This run uses the IHP SG13G2 PDK with a modified .lib file. The gates' delay, capacitance and power values were changed, so the results differ from those of the original IHP SG13G2. The other PDK files (.lef, .gds, wire RC) are unchanged.

$ cat config.mk
export PLATFORM = ihp-sg13g2
export DESIGN_NAME = tour_move_sequencer
export DESIGN_NICKNAME = d
export VERILOG_FILES = /design/src/rtl/tour_move_sequencer.sv
export SDC_FILE = /design/constraint.sdc
export NUM_CORES = 1
export LEC_CHECK = 0
export BUFFER_PORTS_ARGS = -buffer_cell sg13g2_buf_2
export CELL_PAD_IN_SITES_DETAIL_PLACEMENT = 0
export CELL_PAD_IN_SITES_GLOBAL_PLACEMENT = 1
export CORE_UTILIZATION = 32
export DETAILED_ROUTE_END_ITERATION = 8
export GPL_ROUTABILITY_DRIVEN = 0
export LIB_FILES = /design/modified/sg13g2_stdcell_typ_1p20V_25C.lib
export PLACE_DENSITY_LB_ADDON = 0.1
export SETUP_SLACK_MARGIN = 0.3
export SYNTH_ARGS = -nofsm -noshare
export SYNTH_HDL_FRONTEND = slang
export SYNTH_SLANG_ARGS = --single-unit
$ cat constraint.sdc
create_clock -name clk -period 0.9 [get_ports clk]
set_input_delay 0.18 -clock clk [delete_from_list [all_inputs] [get_ports clk]]
set_output_delay 0.18 -clock clk [all_outputs]
set_load 0.05 [all_outputs]
$ cat src/rtl/tour_move_sequencer.sv
// Knight's tour replay: turns each L-move into a vertical and a horizontal leg for cmd_proc.
// Optional TOUR_ABORT_EN: a UART opcode 4'hF during a tour aborts it at the next completion.
module tour_move_sequencer #(
    parameter int NUM_MOVES = 24,
    parameter int MV_W      = 5
) (
    input  logic            clk,
    input  logic            rst_n,
    input  logic            start_tour,
    input  logic [7:0]      move,
    output logic [MV_W-1:0] mv_indx,
    input  logic [15:0]     cmd_UART,
    input  logic            cmd_rdy_UART,
    input  logic            clr_cmd_rdy,
    input  logic            send_resp,
    output logic [15:0]     cmd,
    output logic            cmd_rdy,
    output logic [7:0]      resp
);

    localparam logic [MV_W-1:0] LAST = MV_W'(NUM_MOVES - 1);

    localparam logic [7:0] HD_N = 8'h00;
    localparam logic [7:0] HD_W = 8'h3F;
    localparam logic [7:0] HD_S = 8'h7F;
    localparam logic [7:0] HD_E = 8'hBF;

    typedef enum logic [2:0] {
        IDLE,
        VERT,
        HOLD_V,
        HORZ,
        HOLD_H
    } state_t;

    state_t state, nxt_state;

    logic       tour_act;
    logic       in_hold;
    logic       last_mv;
    logic       abort_now;
    logic [7:0] v_head, h_head;
    logic [3:0] v_sq, h_sq;
    logic [15:0] leg_cmd;

    assign tour_act = (state != IDLE);
    assign in_hold  = (state == HOLD_V) || (state == HOLD_H);
    assign last_mv  = (mv_indx == LAST);

`ifdef TOUR_ABORT_EN
    logic abort_req;

    // Sticky abort request raised by a UART opcode 4'hF while a tour runs
    always_ff @(posedge clk or negedge rst_n) begin
        if (!rst_n)
            abort_req <= 1'b0;
        else if (abort_now)
            abort_req <= 1'b0;
        else if (tour_act && cmd_rdy_UART && cmd_UART[15:12] == 4'hF)
            abort_req <= 1'b1;
    end

    assign abort_now = abort_req && in_hold && send_resp;
`else
    assign abort_now = 1'b0;
`endif

    // Translate the one-hot move into both legs; illegal values give zero-square legs
    always_comb begin
        v_head = HD_N;
        v_sq   = 4'd0;
        h_head = HD_N;
        h_sq   = 4'd0;
        case (move)
            8'h01: begin v_head = HD_N; v_sq = 4'd2; h_head = HD_E; h_sq = 4'd1; end
            8'h02: begin v_head = HD_N; v_sq = 4'd2; h_head = HD_W; h_sq = 4'd1; end
            8'h04: begin v_head = HD_N; v_sq = 4'd1; h_head = HD_W; h_sq = 4'd2; end
            8'h08: begin v_head = HD_S; v_sq = 4'd1; h_head = HD_W; h_sq = 4'd2; end
            8'h10: begin v_head = HD_S; v_sq = 4'd2; h_head = HD_W; h_sq = 4'd1; end
            8'h20: begin v_head = HD_S; v_sq = 4'd2; h_head = HD_E; h_sq = 4'd1; end
            8'h40: begin v_head = HD_S; v_sq = 4'd1; h_head = HD_E; h_sq = 4'd2; end
            8'h80: begin v_head = HD_N; v_sq = 4'd1; h_head = HD_E; h_sq = 4'd2; end
            default: begin
                v_head = HD_N;
                v_sq   = 4'd0;
                h_head = HD_N;
                h_sq   = 4'd0;
            end
        endcase
    end

    // State register
    always_ff @(posedge clk or negedge rst_n) begin
        if (!rst_n)
            state <= IDLE;
        else
            state <= nxt_state;
    end

    // Move index: cleared whenever the tour ends, bumped after each horizontal leg
    always_ff @(posedge clk or negedge rst_n) begin
        if (!rst_n)
            mv_indx <= '0;
        else if (nxt_state == IDLE)
            mv_indx <= '0;
        else if (state == HOLD_H && send_resp)
            mv_indx <= mv_indx + 1'b1;
    end

    // Next-state logic for the leg handshake with cmd_proc
    always_comb begin
        nxt_state = state;
        case (state)
            IDLE:    if (start_tour) nxt_state = VERT;
            VERT:    if (clr_cmd_rdy) nxt_state = HOLD_V;
            HOLD_V:  if (send_resp) nxt_state = abort_now ? IDLE : HORZ;
            HORZ:    if (clr_cmd_rdy) nxt_state = HOLD_H;
            HOLD_H:  if (send_resp) nxt_state = (last_mv || abort_now) ? IDLE : VERT;
            default: nxt_state = IDLE;
        endcase
    end

    // Command mux and response byte
    always_comb begin
        leg_cmd = {4'h3, h_head, h_sq};
        if (state == VERT || state == HOLD_V)
            leg_cmd = {4'h2, v_head, v_sq};
        cmd     = tour_act ? leg_cmd : cmd_UART;
        cmd_rdy = tour_act ? (state == VERT || state == HORZ) : cmd_rdy_UART;
        resp    = 8'h5A;
        if (!tour_act)
            resp = 8'hA5;
        else if (state == HOLD_H && last_mv)
            resp = 8'hA5;
`ifdef TOUR_ABORT_EN
        else if (abort_req && in_hold)
            resp = 8'hA5;
`endif
    end

endmodule

$ cat ihp-sg13g2_excerpts/config.mk
# From ihp-sg13g2/config.mk (excerpt)
# The design's config.mk overrides what is set with ?=.
export DONT_USE_CELLS += \
sg13g2_lgcp_1 \
sg13g2_sighold \
sg13g2_slgcp_1 \
sg13g2_dfrbp_2
export IO_PLACER_V ?= Metal2
export IO_PLACER_H ?= Metal3
export CORE_MARGIN ?= 17.5
export PLACE_DENSITY ?= 0.65
export MIN_ROUTING_LAYER    ?= Metal2
export MAX_ROUTING_LAYER    ?= Metal5
$ cat ihp-sg13g2_excerpts/tech.lef
# From ihp-sg13g2/lef/sg13g2_tech.lef (excerpt)
LAYER Metal1
  TYPE ROUTING ;
  DIRECTION HORIZONTAL ;
  PITCH 0.42 ;
  WIDTH 0.16 ;
END Metal1
LAYER Metal2
  TYPE ROUTING ;
  DIRECTION VERTICAL ;
  PITCH 0.48 ;
  WIDTH 0.20 ;
END Metal2
LAYER Metal3
  TYPE ROUTING ;
  DIRECTION HORIZONTAL ;
  PITCH 0.42 ;
  WIDTH 0.20 ;
END Metal3
LAYER Metal4
  TYPE ROUTING ;
  DIRECTION VERTICAL ;
  PITCH 0.48 ;
  WIDTH 0.20 ;
END Metal4
LAYER Metal5
  TYPE ROUTING ;
  DIRECTION HORIZONTAL ;
  PITCH 0.42 ;
  WIDTH 0.20 ;
END Metal5
# From ihp-sg13g2/lef/sg13g2_stdcell.lef (excerpt)
SITE CoreSite
  CLASS CORE ;
  SIZE 0.48 BY 3.78 ;
END CoreSite
$ cat ihp-sg13g2_excerpts/setRC.tcl
# From ihp-sg13g2/setRC.tcl (excerpt)
# Resistance in kohm and capacitance in pF, per um of wire. Final timing uses extracted values instead.
set_layer_rc -layer Metal2 -resistance 2.53519E-03 -capacitance 1.69121E-04
set_layer_rc -layer Metal3 -resistance 1.54329E-03 -capacitance 1.82832E-04
set_layer_rc -layer Metal4 -resistance 6.31424E-04 -capacitance 1.66454E-04
set_layer_rc -layer Metal5 -resistance 6.84051E-04 -capacitance 8.57431E-05
set_wire_rc -signal -resistance 2.07259E-03 -capacitance 1.73072E-04
set_wire_rc -clock -resistance 2.48603E-03 -capacitance 1.44812E-04
$ cat ihp-sg13g2_excerpts/modified/cells.lib
/* Modified .lib (not the original IHP SG13G2 values) */
/* An excerpt, not the whole library; the values are the modified ones that the flow read. It holds,
   for a selection of cell families, the type with the most instances after synthesis of the first
   run. It also covers part of the worst setup path after synthesis of the first run. Delay tables
   are given for some arcs of that path, cut to the rows and columns near its slews and loads. The
   other tables are samples, cut to their first index points. Everything else is left out. */
/* /design/modified/sg13g2_stdcell_typ_1p20V_25C.lib (modified) */
library (sg13g2_stdcell_typ_1p20V_25C) {
  delay_model : table_lookup;
  capacitive_load_unit (1,pf);
  leakage_power_unit : "1pW";
  time_unit : "1ns";
  voltage_unit : "1V";
  input_threshold_pct_fall : 50;
  input_threshold_pct_rise : 50;
  nom_voltage : 1.2;
  output_threshold_pct_fall : 50;
  output_threshold_pct_rise : 50;
  slew_lower_threshold_pct_fall : 20;
  slew_lower_threshold_pct_rise : 20;
  slew_upper_threshold_pct_fall : 80;
  slew_upper_threshold_pct_rise : 80;
  power_lut_template (POWER_7x7ds1) {
    variable_1 : input_transition_time;
    variable_2 : total_output_net_capacitance;
  }
  lu_table_template (TIMING_DELAY_7x7ds1) {
    variable_1 : input_net_transition;
    variable_2 : total_output_net_capacitance;
  }
  power_lut_template (passive_POWER_7x1ds1) {
    variable_1 : input_transition_time;
  }
  cell (sg13g2_a21oi_1) {
    area : 9.072;
    cell_leakage_power : 130.504;
    pin (Y) {
      direction : "output";
      function : "!((A1*A2)+B1)";
      timing () {
        related_pin : "A2";
        timing_sense : negative_unate;
        timing_type : combinational;
        cell_rise (TIMING_DELAY_7x7ds1) {
          index_1 ("0.0186, 0.0966, 0.174");
          index_2 ("0.039, 0.0648");
          values ( \
            "0.199295, 0.306871", \
            "0.22329, 0.33083", \
            "0.243961, 0.351622" \
          );
        }
      }
      internal_power () {
        related_pin : "B1";
        rise_power (POWER_7x7ds1) {
          index_1 ("0.0186, 0.0966, 0.174");
          index_2 ("0.001, 0.0234, 0.039");
          values ( \
            "0.00238116, 0.00285625, 0.00281243", \
            "0.00231805, 0.00259201, 0.00264301", \
            "0.00248156, 0.00251073, 0.00257391" \
          );
        }
      }
    }
    pin (A1) {
      direction : "input";
      capacitance : 0.00382768;
    }
    pin (A2) {
      direction : "input";
      capacitance : 0.00387285;
    }
    pin (B1) {
      direction : "input";
      capacitance : 0.00365543;
    }
  }
  cell (sg13g2_and2_1) {
    area : 9.072;
    cell_leakage_power : 178.893;
    pin (X) {
      direction : "output";
      function : "(A*B)";
      timing () {
        related_pin : "A";
        timing_sense : positive_unate;
        timing_type : combinational;
        cell_rise (TIMING_DELAY_7x7ds1) {
          index_1 ("0.0186, 0.0966, 0.174, 0.3294");
          index_2 ("0.001, 0.0234");
          values ( \
            "0.0430934, 0.0878033", \
            "0.0640167, 0.109359", \
            "0.0777472, 0.123627", \
            "0.0971529, 0.144929" \
          );
        }
      }
    }
    pin (A) {
      direction : "input";
      capacitance : 0.0030765;
    }
    pin (B) {
      direction : "input";
      capacitance : 0.00306871;
    }
  }
  cell (sg13g2_buf_1) {
    area : 7.2576;
    cell_leakage_power : 118.039;
    pin (X) {
      direction : "output";
      function : "A";
      timing () {
        related_pin : "A";
        timing_sense : positive_unate;
        timing_type : combinational;
        cell_fall (TIMING_DELAY_7x7ds1) {
          index_1 ("0.174, 0.3294, 0.6408");
          index_2 ("0.0234, 0.039, 0.0648");
          values ( \
            "0.13731, 0.166758, 0.215137", \
            "0.163455, 0.192824, 0.241256", \
            "0.199308, 0.228707, 0.277024" \
          );
        }
      }
    }
    pin (A) {
      direction : "input";
      capacitance : 0.00321401;
    }
  }
  cell (sg13g2_dfrbpq_1) {
    area : 48.9888;
    cell_leakage_power : 484.99;
    pin (Q) {
      direction : "output";
      function : "IQ";
      timing () {
        related_pin : "CLK";
        timing_sense : non_unate;
        timing_type : rising_edge;
        cell_rise (TIMING_DELAY_7x7ds1) {
          index_1 ("0.0186, 0.0966, 0.174");
          index_2 ("0.039, 0.0648, 0.108");
          values ( \
            "0.148328, 0.188576, 0.255519", \
            "0.169755, 0.209802, 0.27679", \
            "0.184056, 0.224096, 0.291063" \
          );
        }
      }
    }
    pin (CLK) {
      direction : "input";
      capacitance : 0.00271429;
      internal_power () {
        rise_power (passive_POWER_7x1ds1) {
          index_1 ("0.0186, 0.0966, 0.174");
          values ( \
            "0.0170121, 0.0164172, 0.0164578" \
          );
        }
      }
    }
    pin (D) {
      direction : "input";
      capacitance : 0.00139123;
    }
    pin (RESET_B) {
      direction : "input";
      capacitance : 0.00498493;
    }
    ff (IQ,IQN) {
      clear : "RESET_B'";
      clocked_on : "CLK";
      next_state : "D";
    }
  }
  cell (sg13g2_inv_1) {
    area : 5.4432;
    cell_leakage_power : 100.805;
    pin (Y) {
      direction : "output";
      function : "!(A)";
      timing () {
        related_pin : "A";
        timing_sense : negative_unate;
        timing_type : combinational;
        cell_fall (TIMING_DELAY_7x7ds1) {
          index_1 ("0.3294, 0.6408");
          index_2 ("0.039, 0.0648");
          values ( \
            "0.265157, 0.343995", \
            "0.362594, 0.466827" \
          );
        }
      }
    }
    pin (A) {
      direction : "input";
      capacitance : 0.0029248;
    }
  }
  cell (sg13g2_mux2_2) {
    area : 19.9584;
    cell_leakage_power : 556.726;
    pin (X) {
      direction : "output";
      function : "(!S*A0)+(S*A1)";
      timing () {
        related_pin : "A0";
        timing_sense : positive_unate;
        timing_type : combinational;
        cell_rise (TIMING_DELAY_7x7ds1) {
          index_1 ("0.0186, 0.0966");
          index_2 ("0.001, 0.0468, 0.078");
          values ( \
            "0.071109, 0.132532, 0.167459", \
            "0.100874, 0.162651, 0.197521" \
          );
        }
      }
    }
    pin (A0) {
      direction : "input";
      capacitance : 0.00274436;
    }
    pin (A1) {
      direction : "input";
      capacitance : 0.00284652;
    }
    pin (S) {
      direction : "input";
      capacitance : 0.00499176;
    }
  }
  cell (sg13g2_nand2_1) {
    area : 7.2576;
    cell_leakage_power : 129.993;
    pin (Y) {
      direction : "output";
      function : "!(A*B)";
    }
    pin (A) {
      direction : "input";
      capacitance : 0.00380943;
    }
    pin (B) {
      direction : "input";
      capacitance : 0.00393112;
    }
  }
  cell (sg13g2_nand4_1) {
    area : 10.8864;
    pin (Y) {
      direction : "output";
      function : "!(A*B*C*D)";
      timing () {
        related_pin : "D";
        timing_sense : negative_unate;
        timing_type : combinational;
        cell_fall (TIMING_DELAY_7x7ds1) {
          index_1 ("0.0186, 0.0966, 0.174");
          index_2 ("0.001, 0.0234");
          values ( \
            "0.0514329, 0.161752", \
            "0.0674523, 0.179791", \
            "0.07843, 0.19433" \
          );
        }
      }
    }
    pin (A) {
      direction : "input";
      capacitance : 0.00378976;
    }
    pin (B) {
      direction : "input";
      capacitance : 0.00397365;
    }
    pin (C) {
      direction : "input";
      capacitance : 0.00399837;
    }
    pin (D) {
      direction : "input";
      capacitance : 0.00395913;
    }
  }
  cell (sg13g2_nor2_1) {
    area : 7.2576;
    cell_leakage_power : 96.1913;
    pin (Y) {
      direction : "output";
      function : "!(A+B)";
      timing () {
        related_pin : "A";
        timing_sense : negative_unate;
        timing_type : combinational;
        cell_rise (TIMING_DELAY_7x7ds1) {
          index_1 ("0.0186, 0.0966");
          index_2 ("0.001, 0.0234, 0.039");
          values ( \
            "0.0318804, 0.131417, 0.199649", \
            "0.0498641, 0.15507, 0.223532" \
          );
        }
      }
    }
    pin (A) {
      direction : "input";
      capacitance : 0.00325353;
    }
    pin (B) {
      direction : "input";
      capacitance : 0.00312339;
    }
  }
  cell (sg13g2_o21ai_1) {
    area : 9.072;
    cell_leakage_power : 165.898;
    pin (Y) {
      direction : "output";
      function : "!((A1+A2)*B1)";
      timing () {
        related_pin : "A1";
        timing_sense : negative_unate;
        timing_type : combinational;
        cell_rise (TIMING_DELAY_7x7ds1) {
          index_1 ("0.0186, 0.0966, 0.174");
          index_2 ("0.001, 0.0234");
          values ( \
            "0.0401049, 0.134176", \
            "0.057209, 0.153619", \
            "0.0683304, 0.170259" \
          );
        }
      }
      internal_power () {
        related_pin : "B1";
        rise_power (POWER_7x7ds1) {
          index_1 ("0.0186, 0.0966, 0.174");
          index_2 ("0.001, 0.0234, 0.039");
          values ( \
            "0.00176066, 0.00229458, 0.00228666", \
            "0.00160122, 0.0020492, 0.00208971", \
            "0.00175537, 0.00189881, 0.00204057" \
          );
        }
      }
    }
    pin (A1) {
      direction : "input";
      capacitance : 0.00340527;
    }
    pin (A2) {
      direction : "input";
      capacitance : 0.00337401;
    }
    pin (B1) {
      direction : "input";
      capacitance : 0.00324173;
    }
  }
  cell (sg13g2_or2_1) {
    area : 9.072;
    cell_leakage_power : 124.087;
    pin (X) {
      direction : "output";
      function : "(A+B)";
      timing () {
        related_pin : "A";
        timing_sense : positive_unate;
        timing_type : combinational;
        cell_rise (TIMING_DELAY_7x7ds1) {
          index_1 ("0.0186, 0.0966, 0.174");
          index_2 ("0.001, 0.0234");
          values ( \
            "0.049039, 0.106437", \
            "0.0813714, 0.139224", \
            "0.102222, 0.160832" \
          );
        }
      }
    }
    pin (A) {
      direction : "input";
      capacitance : 0.00241938;
    }
    pin (B) {
      direction : "input";
      capacitance : 0.00225118;
    }
  }
  cell (sg13g2_xor2_1) {
    area : 14.5152;
    cell_leakage_power : 279.074;
    pin (X) {
      direction : "output";
      function : "(A^B)";
      timing () {
        related_pin : "A";
        timing_sense : non_unate;
        timing_type : combinational;
        cell_rise (TIMING_DELAY_7x7ds1) {
          index_1 ("0.0186, 0.0966, 0.174");
          index_2 ("0.001, 0.0234, 0.039");
          values ( \
            "0.0322994, 0.104867, 0.154568", \
            "0.0480368, 0.123072, 0.172935", \
            "0.0576675, 0.138397, 0.188677" \
          );
        }
      }
    }
    pin (A) {
      direction : "input";
      capacitance : 0.00700923;
    }
    pin (B) {
      direction : "input";
      capacitance : 0.00626544;
    }
  }
}
(results with the modified .lib)
## Word level (Yosys, flattened, before mapping)

Index checks and enable logic that the tools add are counted.

- Word-level logic and storage cells: 47
- Output and inout port bits: 30
- Register bits after elaboration: 8
- Input bits: 30

- Muxes and demuxes: 18
- $add $sub $neg: 1
- Equality and inequality tests: 13
- Reduce and logical (&&, ||, !) cells: 13

Operator list:

| kind | number |
|---|---|
| $reduce_or A4 Y1 | 5 |
| $mux W16 | 1 |
| $mux W8 | 2 |
| $pmux W8 S2 | 1 |
| $mux W3 | 5 |
| $pmux W3 S5 | 1 |
| $mux W13 | 1 |
| $mux W5 | 2 |
| $eq A8 B1 Y1 const B | 1 |
| $eq A8 B2 Y1 const B | 1 |
| $eq A8 B3 Y1 const B | 1 |
| $eq A8 B4 Y1 const B | 1 |
| $eq A8 B5 Y1 const B | 1 |
| $eq A8 B6 Y1 const B | 1 |
| $eq A8 B7 Y1 const B | 1 |
| $eq A8 B8 Y1 const B | 1 |
| $pmux W2 S2 | 2 |
| $mux W7 | 1 |
| $eq A3 B2 Y1 const B | 2 |
| $logic_not A3 Y1 | 2 |
| $add A5 B1 Y5 const B | 1 |
| $eq A5 B5 Y1 const B | 1 |
| $eq A3 B1 Y1 const B | 1 |
| $eq A3 B3 Y1 const B | 1 |
| other kinds (5) | 8 |

## Logic depth before layout (Yosys ltp)

Gate-level depths: netlist of the first run.

- Depth in word-level cells: 6
- Depth in mapped cells: 7
- Mapped depth without buffers: 6

## Worst setup path before layout of the first run

No wires, ideal clock.

- Kind: register to output
- Start: register mv_indx[0]
- End: output port resp[3]
- Setup slack: -517 ps
- Arrival time: 1237 ps
- Cell stages (with the launch flop): 6
- Path buffers: 1
- Path through: dfrbpq_1 > and2_1 > nand4_1 > a21oi_1 > inv_1 > buf_1

- Word-level cells in the longest chain between the ends: 4

Ends and longest elaborated chain:

| what | RTL line | text |
|---|---|---|
| start: declaration | 11 | `output logic [MV_W-1:0] mv_indx,` |
| start signal: assignment | 107 | `mv_indx <= mv_indx + 1'b1;` |
| $eq A5 B5 Y1 | 48 | `assign last_mv = (mv_indx == LAST);` |
| $logic_and A1 B1 Y1 | 133 | `else if (state == HOLD_H && last_mv)` |
| $mux W8 | 133 |  |
| $mux W8 | 131 | `if (!tour_act)` |
| end: declaration | 18 | `output logic [7:0] resp` |

No other way between the ends.

## Final worst setup path of the first run

- Start: input port move[6]
- End: output port cmd[7]

- Word-level cells in the longest chain between the ends: 5
- Elaborated cells on any way between the ends: 15

Ends and longest elaborated chain:

| what | RTL line | text |
|---|---|---|
| start: declaration | 10 | `input logic [7:0] move,` |
| $eq A8 B5 Y1, or another cell as far along | 74 | `case (move)` |
| $reduce_or A4 Y1 (no line) | - |  |
| $pmux W8 S2 or $mux W7 (tied branches) | 74 |  |
| $mux W13 (*) | 126 | `if (state == VERT \|\| state == HOLD_V)` |
| $mux W16 (*) | 128 | `cmd = tour_act ? leg_cmd : cmd_UART;` |
| end: declaration | 16 | `output logic [15:0] cmd,` |

Mark *: on every way between the ends. The rest lies on a longest branch, timed or not.

## The excerpt's cells in the synthesized netlist of the first run

Instances and area:

| library cell | number | area of all instances (um^2) |
|---|---|---|
| o21ai_1 | 14 | 127.0 |
| a21oi_1 | 13 | 117.9 |
| nand2_1 | 12 | 87.1 |
| inv_1 | 12 | 65.3 |
| nor2_1 | 10 | 72.6 |
| dfrbpq_1 | 8 | 391.9 |
| xor2_1 | 7 | 101.6 |
| buf_1 | 7 | 50.8 |
| and2_1 | 6 | 54.4 |
| or2_1 | 4 | 36.3 |
| mux2_2 | 2 | 39.9 |
| nand4_1 | 1 | 10.9 |
| types not in the excerpt (17) | 37 | 419.1 |
| all cells | 133 | 1574.8 |

## Worst setup path after synthesis of the first run, arc by arc

No wires, ideal clock.

- Kind: register to output
- Launch clock arrival: 0.0000 ns

Arcs:

| library cell | pins | edge in and out | slew at the input (ns) | load (pF) | cell delay (ns) |
|---|---|---|---|---|---|
| dfrbpq_1 | CLK -> Q | rise -> rise | 0.0000 | 0.0638 | 0.1820 |
| and2_1 | A -> X | rise -> rise | 0.1485 | 0.0121 | 0.0959 |
| nand4_1 | D -> Y | rise -> fall | 0.0420 | 0.0076 | 0.0888 |
| a21oi_1 | A2 -> Y | fall -> rise | 0.0844 | 0.0627 | 0.3185 |
| inv_1 | A -> Y | rise -> fall | 0.3862 | 0.0595 | 0.3493 |
| buf_1 | A -> X | fall -> fall | 0.2625 | 0.0500 | 0.2022 |

- Arrival time: 1.2367 ns
- Required time: 0.7200 ns
- Setup slack: -0.5167 ns

(results with the modified .lib)
==> results of run 1 <==
-- cell families (layout without fill, tap and decap cells) --
family,Yosys count,after routing,share of synthesized area [%]
XOR/XNOR,11,11,10.14
AND/OR/NAND/NOR,60,60,34.45
multiplexers,2,2,2.535
flip-flops,8,8,24.89
AO/OA/AOI/OAI,31,31,18.54
buffers and inverters,21,117,9.447
-- power by group --
part           switching, W  internal (W)  total [W]
Clock             0.0000887      0.000163   0.000252
Sequential        0.0000776      0.000928    0.00101
Combinational       0.00245       0.00308    0.00553
Total               0.00262       0.00417    0.00679
-- worst register-to-register path, stage by stage (launching register included) --
cell	delay (ns)
dfrbpq_2	0.12
nor2_2	0.06
buf_2	0.08
and3_2	0.11
nand3_1	0.06
or2_1	0.10
xor2_1	0.06
nor2_2	0.03
-- state kept, by name, indices dropped and copies added (netlist names) --
register  flops
mv_indx       5
state         3
-- final timing paths --
path                                 start    endpoint  slack [ns]  depth (start not counted)
worst max register to register    state[0]  mv_indx[4]        0.21                          7
worst min register to register  mv_indx[4]  mv_indx[4]        0.21                          2
worst max-delay path               move[6]      cmd[7]       -0.15                          9
min in group asynchronous            rst_n  mv_indx[3]        0.22                          1
worst min-delay path             send_resp    state[2]        0.18                          2
max in group asynchronous            rst_n  mv_indx[0]        0.67                          1
-- layout make-up --
class / count / share of cell area [%]
Inverter: 12 / 3.021
Sequential cell: 8 / 11.66
Clock buffer: 3 / 1.272
Timing Repair Buffer: 101 / 50.19
Clock inverter: 1 / 0.1590
Multi-Input combinational cell: 104 / 33.70
-- cells in the final DEF, fill, tap and decap left out, types with 2 or more instances in the layout --
cell type	n
nand2_1	10
inv_1	9
nor3_1	4
nand3_1	5
nor3_2	2
nand2b_1	4
dfrbpq_2	4
nor2_2	4
nand2_2	2
a21oi_2	12
nor2_1	8
a22oi_1	2
mux2_2	2
o21ai_1	14
buf_4	9
xnor2_1	4
inv_2	2
or2_1	4
and2_2	6
xor2_1	7
dfrbpq_1	4
buf_8	26
buf_16	12
buf_2	33
or3_1	2
buf_1	24
-- through the flow --
step	cells	TNS, ns	hold slack (ns)	area [um2]	util (%)
CTS	228	-1.250	0.1793	3144	66.40
global route	229	-1.855	0.1912	3424	72.30
detailed placement	212	-1.441	0.1878	2348	49.58
floorplan	133	-0.8801	0.2157	1740	-
global placement	212	-1.307	0.1841	2348	49.58
finish	229	-1.198	0.1790	3424	72.30
-- layer usage --
| layer | vias to the layer above | routed length [um] |
|---|---|---|
| Metal5 | - | 0 |
| Metal3 | 6 | 1945 |
| Metal2 | 487 | 3036 |
| Metal4 | 0 | 18 |
| Metal1 | 645 | - |
-- synthesized netlist by cell type (4+ instances only) --
| cell | number | area (um2) |
|---|---|---|
| nand2_1 | 12 | 87.09 |
| buf_1 | 7 | 50.80 |
| and2_1 | 6 | 54.43 |
| nand2b_1 | 5 | 45.36 |
| nor2_1 | 10 | 72.58 |
| nand3_1 | 5 | 45.36 |
| o21ai_1 | 14 | 127.0 |
| xor2_1 | 7 | 101.6 |
| dfrbpq_1 | 8 | 391.9 |
| xnor2_1 | 4 | 58.06 |
| nor3_1 | 5 | 45.36 |
| inv_1 | 12 | 65.32 |
| or2_1 | 4 | 36.29 |
| a21oi_1 | 13 | 117.9 |
-- timing repair --
action,4_1_cts,5_1_grt
endpoints found under the setup margin,30,33
pin swaps,16,11
setup buffers,12,1
gates resized for setup,85,24
hold buffers,0,0
==> results by group, run 1 <==
Run status
  • Status: finished, violations left
  • Failing checks: setup timing

Setup path
  • CP top delay family: compound AO/OA/AOI/OAI gates
  • Crit-path slowest cell: or3_1
  • Worst-path fanout max: 6
  • Arr. time, crit path: 0.87 ns
  • WP buf/inv: 3
  • Worst Path Required: 0.72 ns
  • Critical Path, Cell by Cell: buf_16, or2_1, or3_1, a21o_1, o21ai_1, o21ai_1, buf_4, a21oi_2, buf_8
  • Worst setup EP type: output pin
  • CP dominant cell by count: o21ai_1
  • CP max stage delay: 0.11 ns
  • Startpoint types: input port
  • Crit Path Class: in -> out

Clock tree
  • Worst skew pair latency: 0.14 ns
  • CTS tree: built
  • CTS buffer count: 3
  • Clk slew on worst S/H paths: 0.03 ns
  • CTS Buffer Depth: 2
  • CTS H-Tree Depth: 1
  • Clock net sink count: 8
  • Root Driver: buf_4

Floorplanning
  • Die area: 11060 um2
  • DIE HEIGHT: 105.2 um
  • Initial Util: 33.26%
  • Chip Width: 105.2 um
  • Core area: around 4700 um2
  • Num rows: 18
  • # Taps: 0
  • I/O pins: 60

Global route
  • First-pass GRT wire length: 7408 um
  • Grt ovf: 0
  • Metal3 usage: under 10%
  • Top Usage Layer GRT: Metal2
  • Largest net degree at the start of global routing: 9
  • GRT Metal4 Usage: 0%
  • Metal2 Use GR: 16.22%
  • Tot GR Track Use: ~6%
  • Initial antenna violation count: 0
  • Vias in the first global route: 1190

Synthesis
  • Flops & latches, synth: 8
  • Avg Inst Size Synth: between 10 and 15 um2
  • Primary FF master, synth: dfrbpq_1
  • Yosys warns: 1
  • Synthesized netlist cell count: 133
  • Mapped Nets: 163
  • Distinct cells, synth: 29
  • Seq/Total Area, Yosys: 24.89%
  • Post-Synthesis Cell Area: 1575 um2

Routing
  • DR WL/cell: 21.83 um
  • Final WL: 5000 um
  • Vias per inst: 4.969
  • # DRC: 0
  • Routed vias: between 1000 and 1500
  • DRT Pass-1 Iters: 4
  • DR iter-0 viols: 27
  • Routed Antenna Nets: 0

Final layout
  • Multi-input logic area: between 1000 and 1500 um2
  • ANT cells: 0
  • Area grow syn2layout: 117.4%
  • Fill cells: 213
  • Post-layout nets: 260
  • Share of cells above drive strength 1: 53.28%
  • Register Area: about 400 um2

Power and ir drop
  • Lkg Pwr: 147.6 nW
  • Power Total: 0.006788 W
  • Largest vdd supply drop: about 14 mV
  • PD cells: ~2000 nW/um2

Placed design
  • Post-DP HPWL: approximately 3800 um
  • Post-Place Setup Slack: -0.1788 ns
  • Port Buffer Count: 59

STA
  • Slew headroom: a little over nine tenths
  • Fin. max-slew vios: 0
  • Setup violators final: 13
  • Final cycle utilization of the critical path: 116.8%
  • Max-fanout violation count: 0
  • Final Critical Period: between 1 and 1.5 ns
  • Final hold violations: 0
  • Fin worst setup slack: -0.1514 ns
  • Tightest Pin Transition: between 0.15 and 0.2 ns
  • Fmax: 951.1 MHz
  • Worst Clk Skew: 0.003851 ns
  • RSZ-0062 raised after global routing: yes

Job
  • Maxcap violations: 0

Min path
  • Min-Delay Path Class: in -> reg
Power figures use the tool's default switching activity.
==> run 2, diff against run 1 <==
- CORE_ASPECT_RATIO: not set -> 1.2
(results with the modified .lib)
==> run 2 against run 1 <==
The flow still finishes with violations (setup timing); first-iteration DRC count is 93% higher; clock-buffer cell count stayed put; final cell count up 3.1%; core utilization increased by 2.7 points; sequential share of layout area is 0.090 points higher; sequential cell count stayed put; critical path type unchanged; largest power group unchanged.
==> results by group, run 2 (same netlist as run 1, synthesis figures left out) <==
STA
  • RSZ-0062 raised after global routing: yes
  • Fmax: 915.1 MHz (-3.8%)
  • Final hold violations: 0 (unchanged)
  • Fin Hold WS: 0.1781 ns (-0.0009140 ns)
  • Setup TNS: -1.431 ns (-0.2332 ns)
  • Slew headroom: 93.03% (-0.80 points)
  • Max-fanout violation count: 0 (unchanged)
  • Setup violators final: 15 (+2)
  • Worst Clk Skew: 0.005273 ns (+0.001422 ns)
  • Final Critical Period: 1.093 ns (+0.04129 ns)
  • Fin. max-slew vios: 0 (unchanged)
  • Fin worst setup slack: -0.1927 ns (-0.04129 ns)
  • Final cycle utilization of the critical path: 121.4% (+4.6 points)
  • Tightest Pin Transition: 0.1748 ns (+0.02011 ns)

Global route
  • Largest net degree at the start of global routing: 9 (unchanged)
  • Tot GR Track Use: 6.572% (+0.66 points)
  • Initial antenna violation count: 0 (unchanged)
  • Vias in the first global route: 1217 (+2.3%)
  • Grt ovf: 0 (unchanged)
  • First-pass GRT wire length: 7977 um (+7.7%)

Routing
  • # DRC: 0 (unchanged)
  • DR iter-0 viols: 52 (+93%)
  • DR WL Metal4: 205 um (+1000%)
  • DR WL/cell: 24.63 um (+13%)
  • Routed vias: 1266 (+11%)
  • Final WL: 5813 um (+16%)
  • WL Metal2: 3707 um (+22%)
  • DRT Pass-1 Iters: 4 (unchanged)
  • Routed Antenna Nets: 0 (unchanged)
  • Vias per inst: 5.364 (+7.9%)
  • WL Metal3: 1899 um (-2.4%)

Final layout
  • Share of cells above drive strength 1: 55.93% (+2.7 points)
  • Design Area, Final: 3413 um2 (-0.32%)
  • Commonest non-fill, non-tap cell in the layout: buf_2
  • Register Area: 401.0 um2 (+0.45%)
  • ANT cells: 0 (unchanged)
  • Fill cells: 199 (-6.6%)
  • Multi-input logic area: 1185 um2 (+2.7%)
  • Most frequent cells in the layout: 40 x buf_2, 26 x buf_8, 26 x buf_1
  • Largest register FFs: 5 (unchanged)
  • Area grow syn2layout: 116.7%
  • Post-layout nets: 267 (+2.7%)
  • Biggest regs: mv_indx x5, state x3
  • Largest Register: mv_indx

Floorplanning
  • # Taps: 0 (unchanged)
  • DIE HEIGHT: 111.9 um (+6.4%)
  • Initial Util: 34.61% (+1.4 points)
  • Chip Width: 99.04 um (-5.8%)
  • Core area: 4551 um2 (-3.9%)
  • Num rows: 19 (+1)
  • I/O pins: 60 (unchanged)
  • Die area: 11080 um2 (+0.18%)

Placed design
  • Post-DP HPWL: 3989 um (+6.2%)
  • Port Buffer Count: 59 (unchanged)
  • Post-DP Area: 2373 um2 (+1.1%)

Setup path
  • Critical Path, Cell by Cell: buf_16, or2_1, or3_1, a21o_1, o21ai_1, o21ai_1, buf_4, a21oi_2, buf_8
  • Startpoint types: input port
  • Worst setup EP type: output pin
  • Crit Path Class: in -> out
  • CP dominant cell by count: o21ai_1
  • Worst-path fanout max: 6 (unchanged)
  • CP max stage delay: 0.11 ns (about the same)
  • Crit-path slowest cell: or3_1
  • Worst Path Required: 0.72 ns (about the same)
  • Arr. time, crit path: 0.91 ns (+0.04 ns)

Min path
  • Min-Delay Path Class: in -> reg

Clock tree
  • Root Driver: buf_4
  • Clock net sink count: 8 (unchanged)
  • CTS Buffer Depth: 2 (unchanged)
  • CTS tree: built
  • CTS buffer count: 3 (unchanged)
  • Worst skew pair latency: 0.14 ns (about the same)
  • CTS H-Tree Depth: 1 (unchanged)
  • CTS Hold Buffers Added: 0 (unchanged)
  • Clk slew on worst S/H paths: 0.03 ns (about the same)

Power and ir drop
  • PD cells: 2064 nW/um2 (+4.1%)
  • Largest vdd supply drop: 14.76 mV (+7.4%)
  • Lkg Pwr: 133.6 nW (-9.5%)
  • Power Total: 0.007045 W (+3.8%)

Run status
  • Failing checks: setup timing
  • Status: finished, violations left

Job
  • Maxcap violations: 0 (unchanged)
==> run 2: timing repair <==
action,in CTS,in global routing
setup buffers,16,2
gates resized for setup,85,23
endpoints found under the setup margin,31,33
pin swaps,18,10
cloned,0,0
endpoints found under the hold margin,0,0
==> run 2: layer usage <==
metal | GRT usage, % | part of all wire [%] | up-vias
Metal5 | 0 | 0 | -
Metal3 | 7.932 | 33 | 30
Metal4 | 0.2622 | 3.5 | 0
Metal1 | - | - | 658
Metal2 | 19.45 | 64 | 578
==> run 2: path summary, 6_finish.rpt <==
| check | startpoint | to | slack, ns | cells past startpoint |
|---|---|---|---|---|
| min in group asynchronous | rst_n | mv_indx[1] | 0.21 | 1 |
| max in group asynchronous | rst_n | state[1] | 0.68 | 1 |
| setup reg to reg | state[1] | mv_indx[4] | 0.05 | 9 |
| hold / removal | send_resp | state[2] | 0.18 | 2 |
| hold reg to reg | mv_indx[4] | mv_indx[4] | 0.22 | 2 |
| setup / recovery | move[7] | cmd[4] | -0.19 | 9 |
==> run 2: worst max-delay path: cells and delay by family <==
family | cells | cell delay, ns
AOI/OAI and AO/OA | 4 | 0.29
buffers and inverters | 3 | 0.23
and+or+nand+nor | 2 | 0.21
==> run 2: stage by stage <==
step	instances	utilization [%]	setup slack, ns
final	236	75.00	-0.1927
after global routing	236	75.00	-0.2475
after CTS	234	70.81	-0.1526
after detailed placement	214	52.15	-0.1839
after global placement	214	52.15	-0.1678
after floorplan	133	-	-0.09784
==> run 2: cell type report <==
cell class	count	area share, %
clock inverter	1	0.1595
inverter	12	3.030
timing repair buffer	108	49.07
sequential	8	11.75
clock buffer	3	1.276
multi-input combinational	104	34.72
==> run 2: where the power goes <==
part           total [W]  internal, W  switching, W
Combinational    0.00578      0.00319       0.00259
Clock           0.000263     0.000163     0.0000998
Sequential       0.00100     0.000932     0.0000726
Total            0.00704      0.00428       0.00276
==> run 3, diff against run 2 <==
- PLACE_DENSITY: not set -> 0.83
- PLACE_DENSITY_LB_ADDON: 0.1 -> not set
(results with the modified .lib)
==> run 3 against run 2 <==
The run still ends with setup timing unresolved; largest cell class unchanged; worst hold slack worse by 0.0037 ns; clock power down 3%; sequential cell count unchanged; clock-buffer cell count unchanged.
==> results by group, run 3 (same netlist as run 1, synthesis figures left out) <==
Run status
  • Status: finished, violations left
  • Failing checks: setup timing

Setup path
  • Arr. time, crit path: 0.90 ns (about the same)
  • Worst-path fanout max: 6 (unchanged)
  • Reg2reg path depth: 9 (unchanged)
  • Worst reg2reg path endpoint: mv_indx[4]
  • R2r setup slk: 0.02 ns (-0.03 ns)
  • Startpoint types: input port
  • Worst setup EP type: output pin
  • Setup crit start: move[6]
  • Worst Path Required: 0.72 ns (about the same)
  • Worst r2r src: state[1]
  • Crit Path Class: in -> out

Floorplanning
  • Die area: 11080 um2 (unchanged)
  • # Taps: 0 (unchanged)
  • Initial Util: 34.61% (unchanged)
  • DIE HEIGHT: 111.9 um (unchanged)
  • Num rows: 19 (unchanged)
  • Core area: 4551 um2 (unchanged)
  • I/O pins: 60 (unchanged)
  • Chip Width: 99.04 um (unchanged)

Final layout
  • Commonest non-fill, non-tap cell in the layout: buf_2
  • Share of cells above drive strength 1: 57.51% (+1.6 points)
  • Largest register FFs: 5 (unchanged)
  • Area grow syn2layout: 133.2%
  • ANT cells: 0 (unchanged)
  • Post-layout nets: 264 (-1.1%)
  • Biggest regs: mv_indx x5, state x3
  • Largest Register: mv_indx
  • Most frequent cells in the layout: 32 x buf_2, 29 x buf_8, 22 x buf_1
  • Design Area, Final: 3672 um2 (+7.6%)

Routing
  • Routed Antenna Nets: 0 (unchanged)
  • DR WL/cell: 27.84 um (+13%)
  • Final WL: 6486 um (+12%)
  • # DRC: 0 (unchanged)
  • DR iter-0 viols: 128 (+150%)
  • DRT Pass-1 Iters: 4 (unchanged)
  • Vias per inst: 5.785 (+7.8%)
  • Routed vias: 1348 (+6.5%)

Min path
  • Worst hold start: send_resp
  • Min-Delay Path Class: in -> reg
  • Hold EP: state[2]
  • Hold Path Depth: 2 (unchanged)

Global route
  • Initial antenna violation count: 0 (unchanged)
  • Largest net degree at the start of global routing: 9 (unchanged)
  • Grt ovf: 0 (unchanged)
  • Tot GR Track Use: 7.042% (+0.47 points)
  • First-pass GRT wire length: 8402 um (+5.3%)
  • Vias in the first global route: 1226 (+0.74%)

Clock tree
  • Clock net sink count: 8 (unchanged)
  • CTS buffer count: 3 (unchanged)
  • CTS H-Tree Depth: 1 (unchanged)
  • Root Driver: buf_4
  • CTS Buffer Depth: 2 (unchanged)
  • Worst skew pair latency: 0.14 ns (about the same)
  • CTS tree: built
  • Clk slew on worst S/H paths: 0.03 ns (about the same)

STA
  • Fmax: 925.4 MHz (+1.1%)
  • Setup violators final: 16 (+1)
  • Final hold violations: 0 (unchanged)
  • Max-fanout violation count: 0 (unchanged)
  • RSZ-0062 raised after global routing: yes
  • Tightest Pin Transition: 0.1529 ns (-0.02195 ns)
  • Final Critical Period: 1.081 ns (-0.01208 ns)
  • Final cycle utilization of the critical path: 120.1% (-1.3 points)
  • Fin worst setup slack: -0.1806 ns (+0.01208 ns)
  • Setup TNS: -1.610 ns (-0.1783 ns)
  • Fin. max-slew vios: 0 (unchanged)
  • Worst Clk Skew: 0.0003153 ns (-0.004958 ns)
  • Slew headroom: 93.90% (+0.88 points)

Power and ir drop
  • Lkg Pwr: 129.3 nW (-3.2%)
  • PD cells: 2081 nW/um2 (+0.80%)
  • Largest vdd supply drop: 21.15 mV (+43%)

Job
  • Maxcap violations: 0 (unchanged)

Placed design
  • Post-DP HPWL: 3813 um (-4.4%)
  • Post-DP Area: 2310 um2 (-2.7%)
  • Port Buffer Count: 59 (unchanged)
run 3: cell types whose count changed in the layout (fill, tap and decap cells not counted), sizes merged:
cell and change:
buf -3
run 3: repair_timing:
| item | in CTS | in global routing |
|---|---|---|
| gates resized for setup | 99 | 27 |
| setup buffers | 13 | 9 |
| pin swaps | 24 | 21 |
| setup endpoints to repair | 30 | 33 |
| hold buffers | 0 | 0 |
run 3: how the worst max path moves through the flow:
stage,end,depth (start not counted),slack [ns]
after floorplan,cmd[4],6,-0.1
after global placement,cmd[5],9,-0.16
after detailed placement,cmd[8],10,-0.18
after CTS,cmd[8],9,-0.14
after global routing,cmd[4],10,-0.24
final,cmd[4],9,-0.18
run 3: per-stage QoR:
step           util (%)  setup WS [ns]  cells  hold WS (ns)  power [W]
2_1_floorplan         -       -0.09784    133        0.2157   0.003556
3_3_place_gp      50.76        -0.1621    207        0.1849   0.004153
3_5_place_dp      50.76        -0.1804    207        0.1863   0.004185
4_1_cts           74.56        -0.1439    224        0.1699   0.007008
5_1_grt           80.70        -0.2360    233        0.1675   0.007855
6_report          80.70        -0.1806    233        0.1744   0.007641
run 3: final cells by class:
| type | count | area (um2) |
|---|---|---|
| clock buffers | 3 | 43.55 |
| clock inverters | 1 | 5.443 |
| fillers | 152 | 878.2 |
| inverters | 12 | 103.4 |
| multi-input cells | 104 | 1172 |
| flip-flops and latches | 8 | 401.0 |
| repair buffers | 105 | 1947 |
run 3: where the power goes:
part | internal (W) | total, W | switching, W
combinational | 0.00367 | 0.00637 | 0.00270
sequential | 0.000932 | 0.00101 | 0.0000819
clock | 0.000163 | 0.000256 | 0.0000928
run 3: worst max-delay path: stages:
cell and delay [ns]:
buf_16 0.05, or2_1 0.10, or3_1 0.12, a21o_1 0.09, o21ai_1 0.05, o21ai_1 0.05, buf_4 0.09, a21oi_2 0.08
buf_8 0.09
run 3: per-layer routing:
layer / vias to the layer above / wire, um / global-route usage [%]
Metal1: 650 / - / -
Metal2: 629 / 3766 / 20.94
Metal3: 69 / 2200 / 8.305
Metal4: 0 / 519 / 0.4371
Metal5: - / 0 / 0
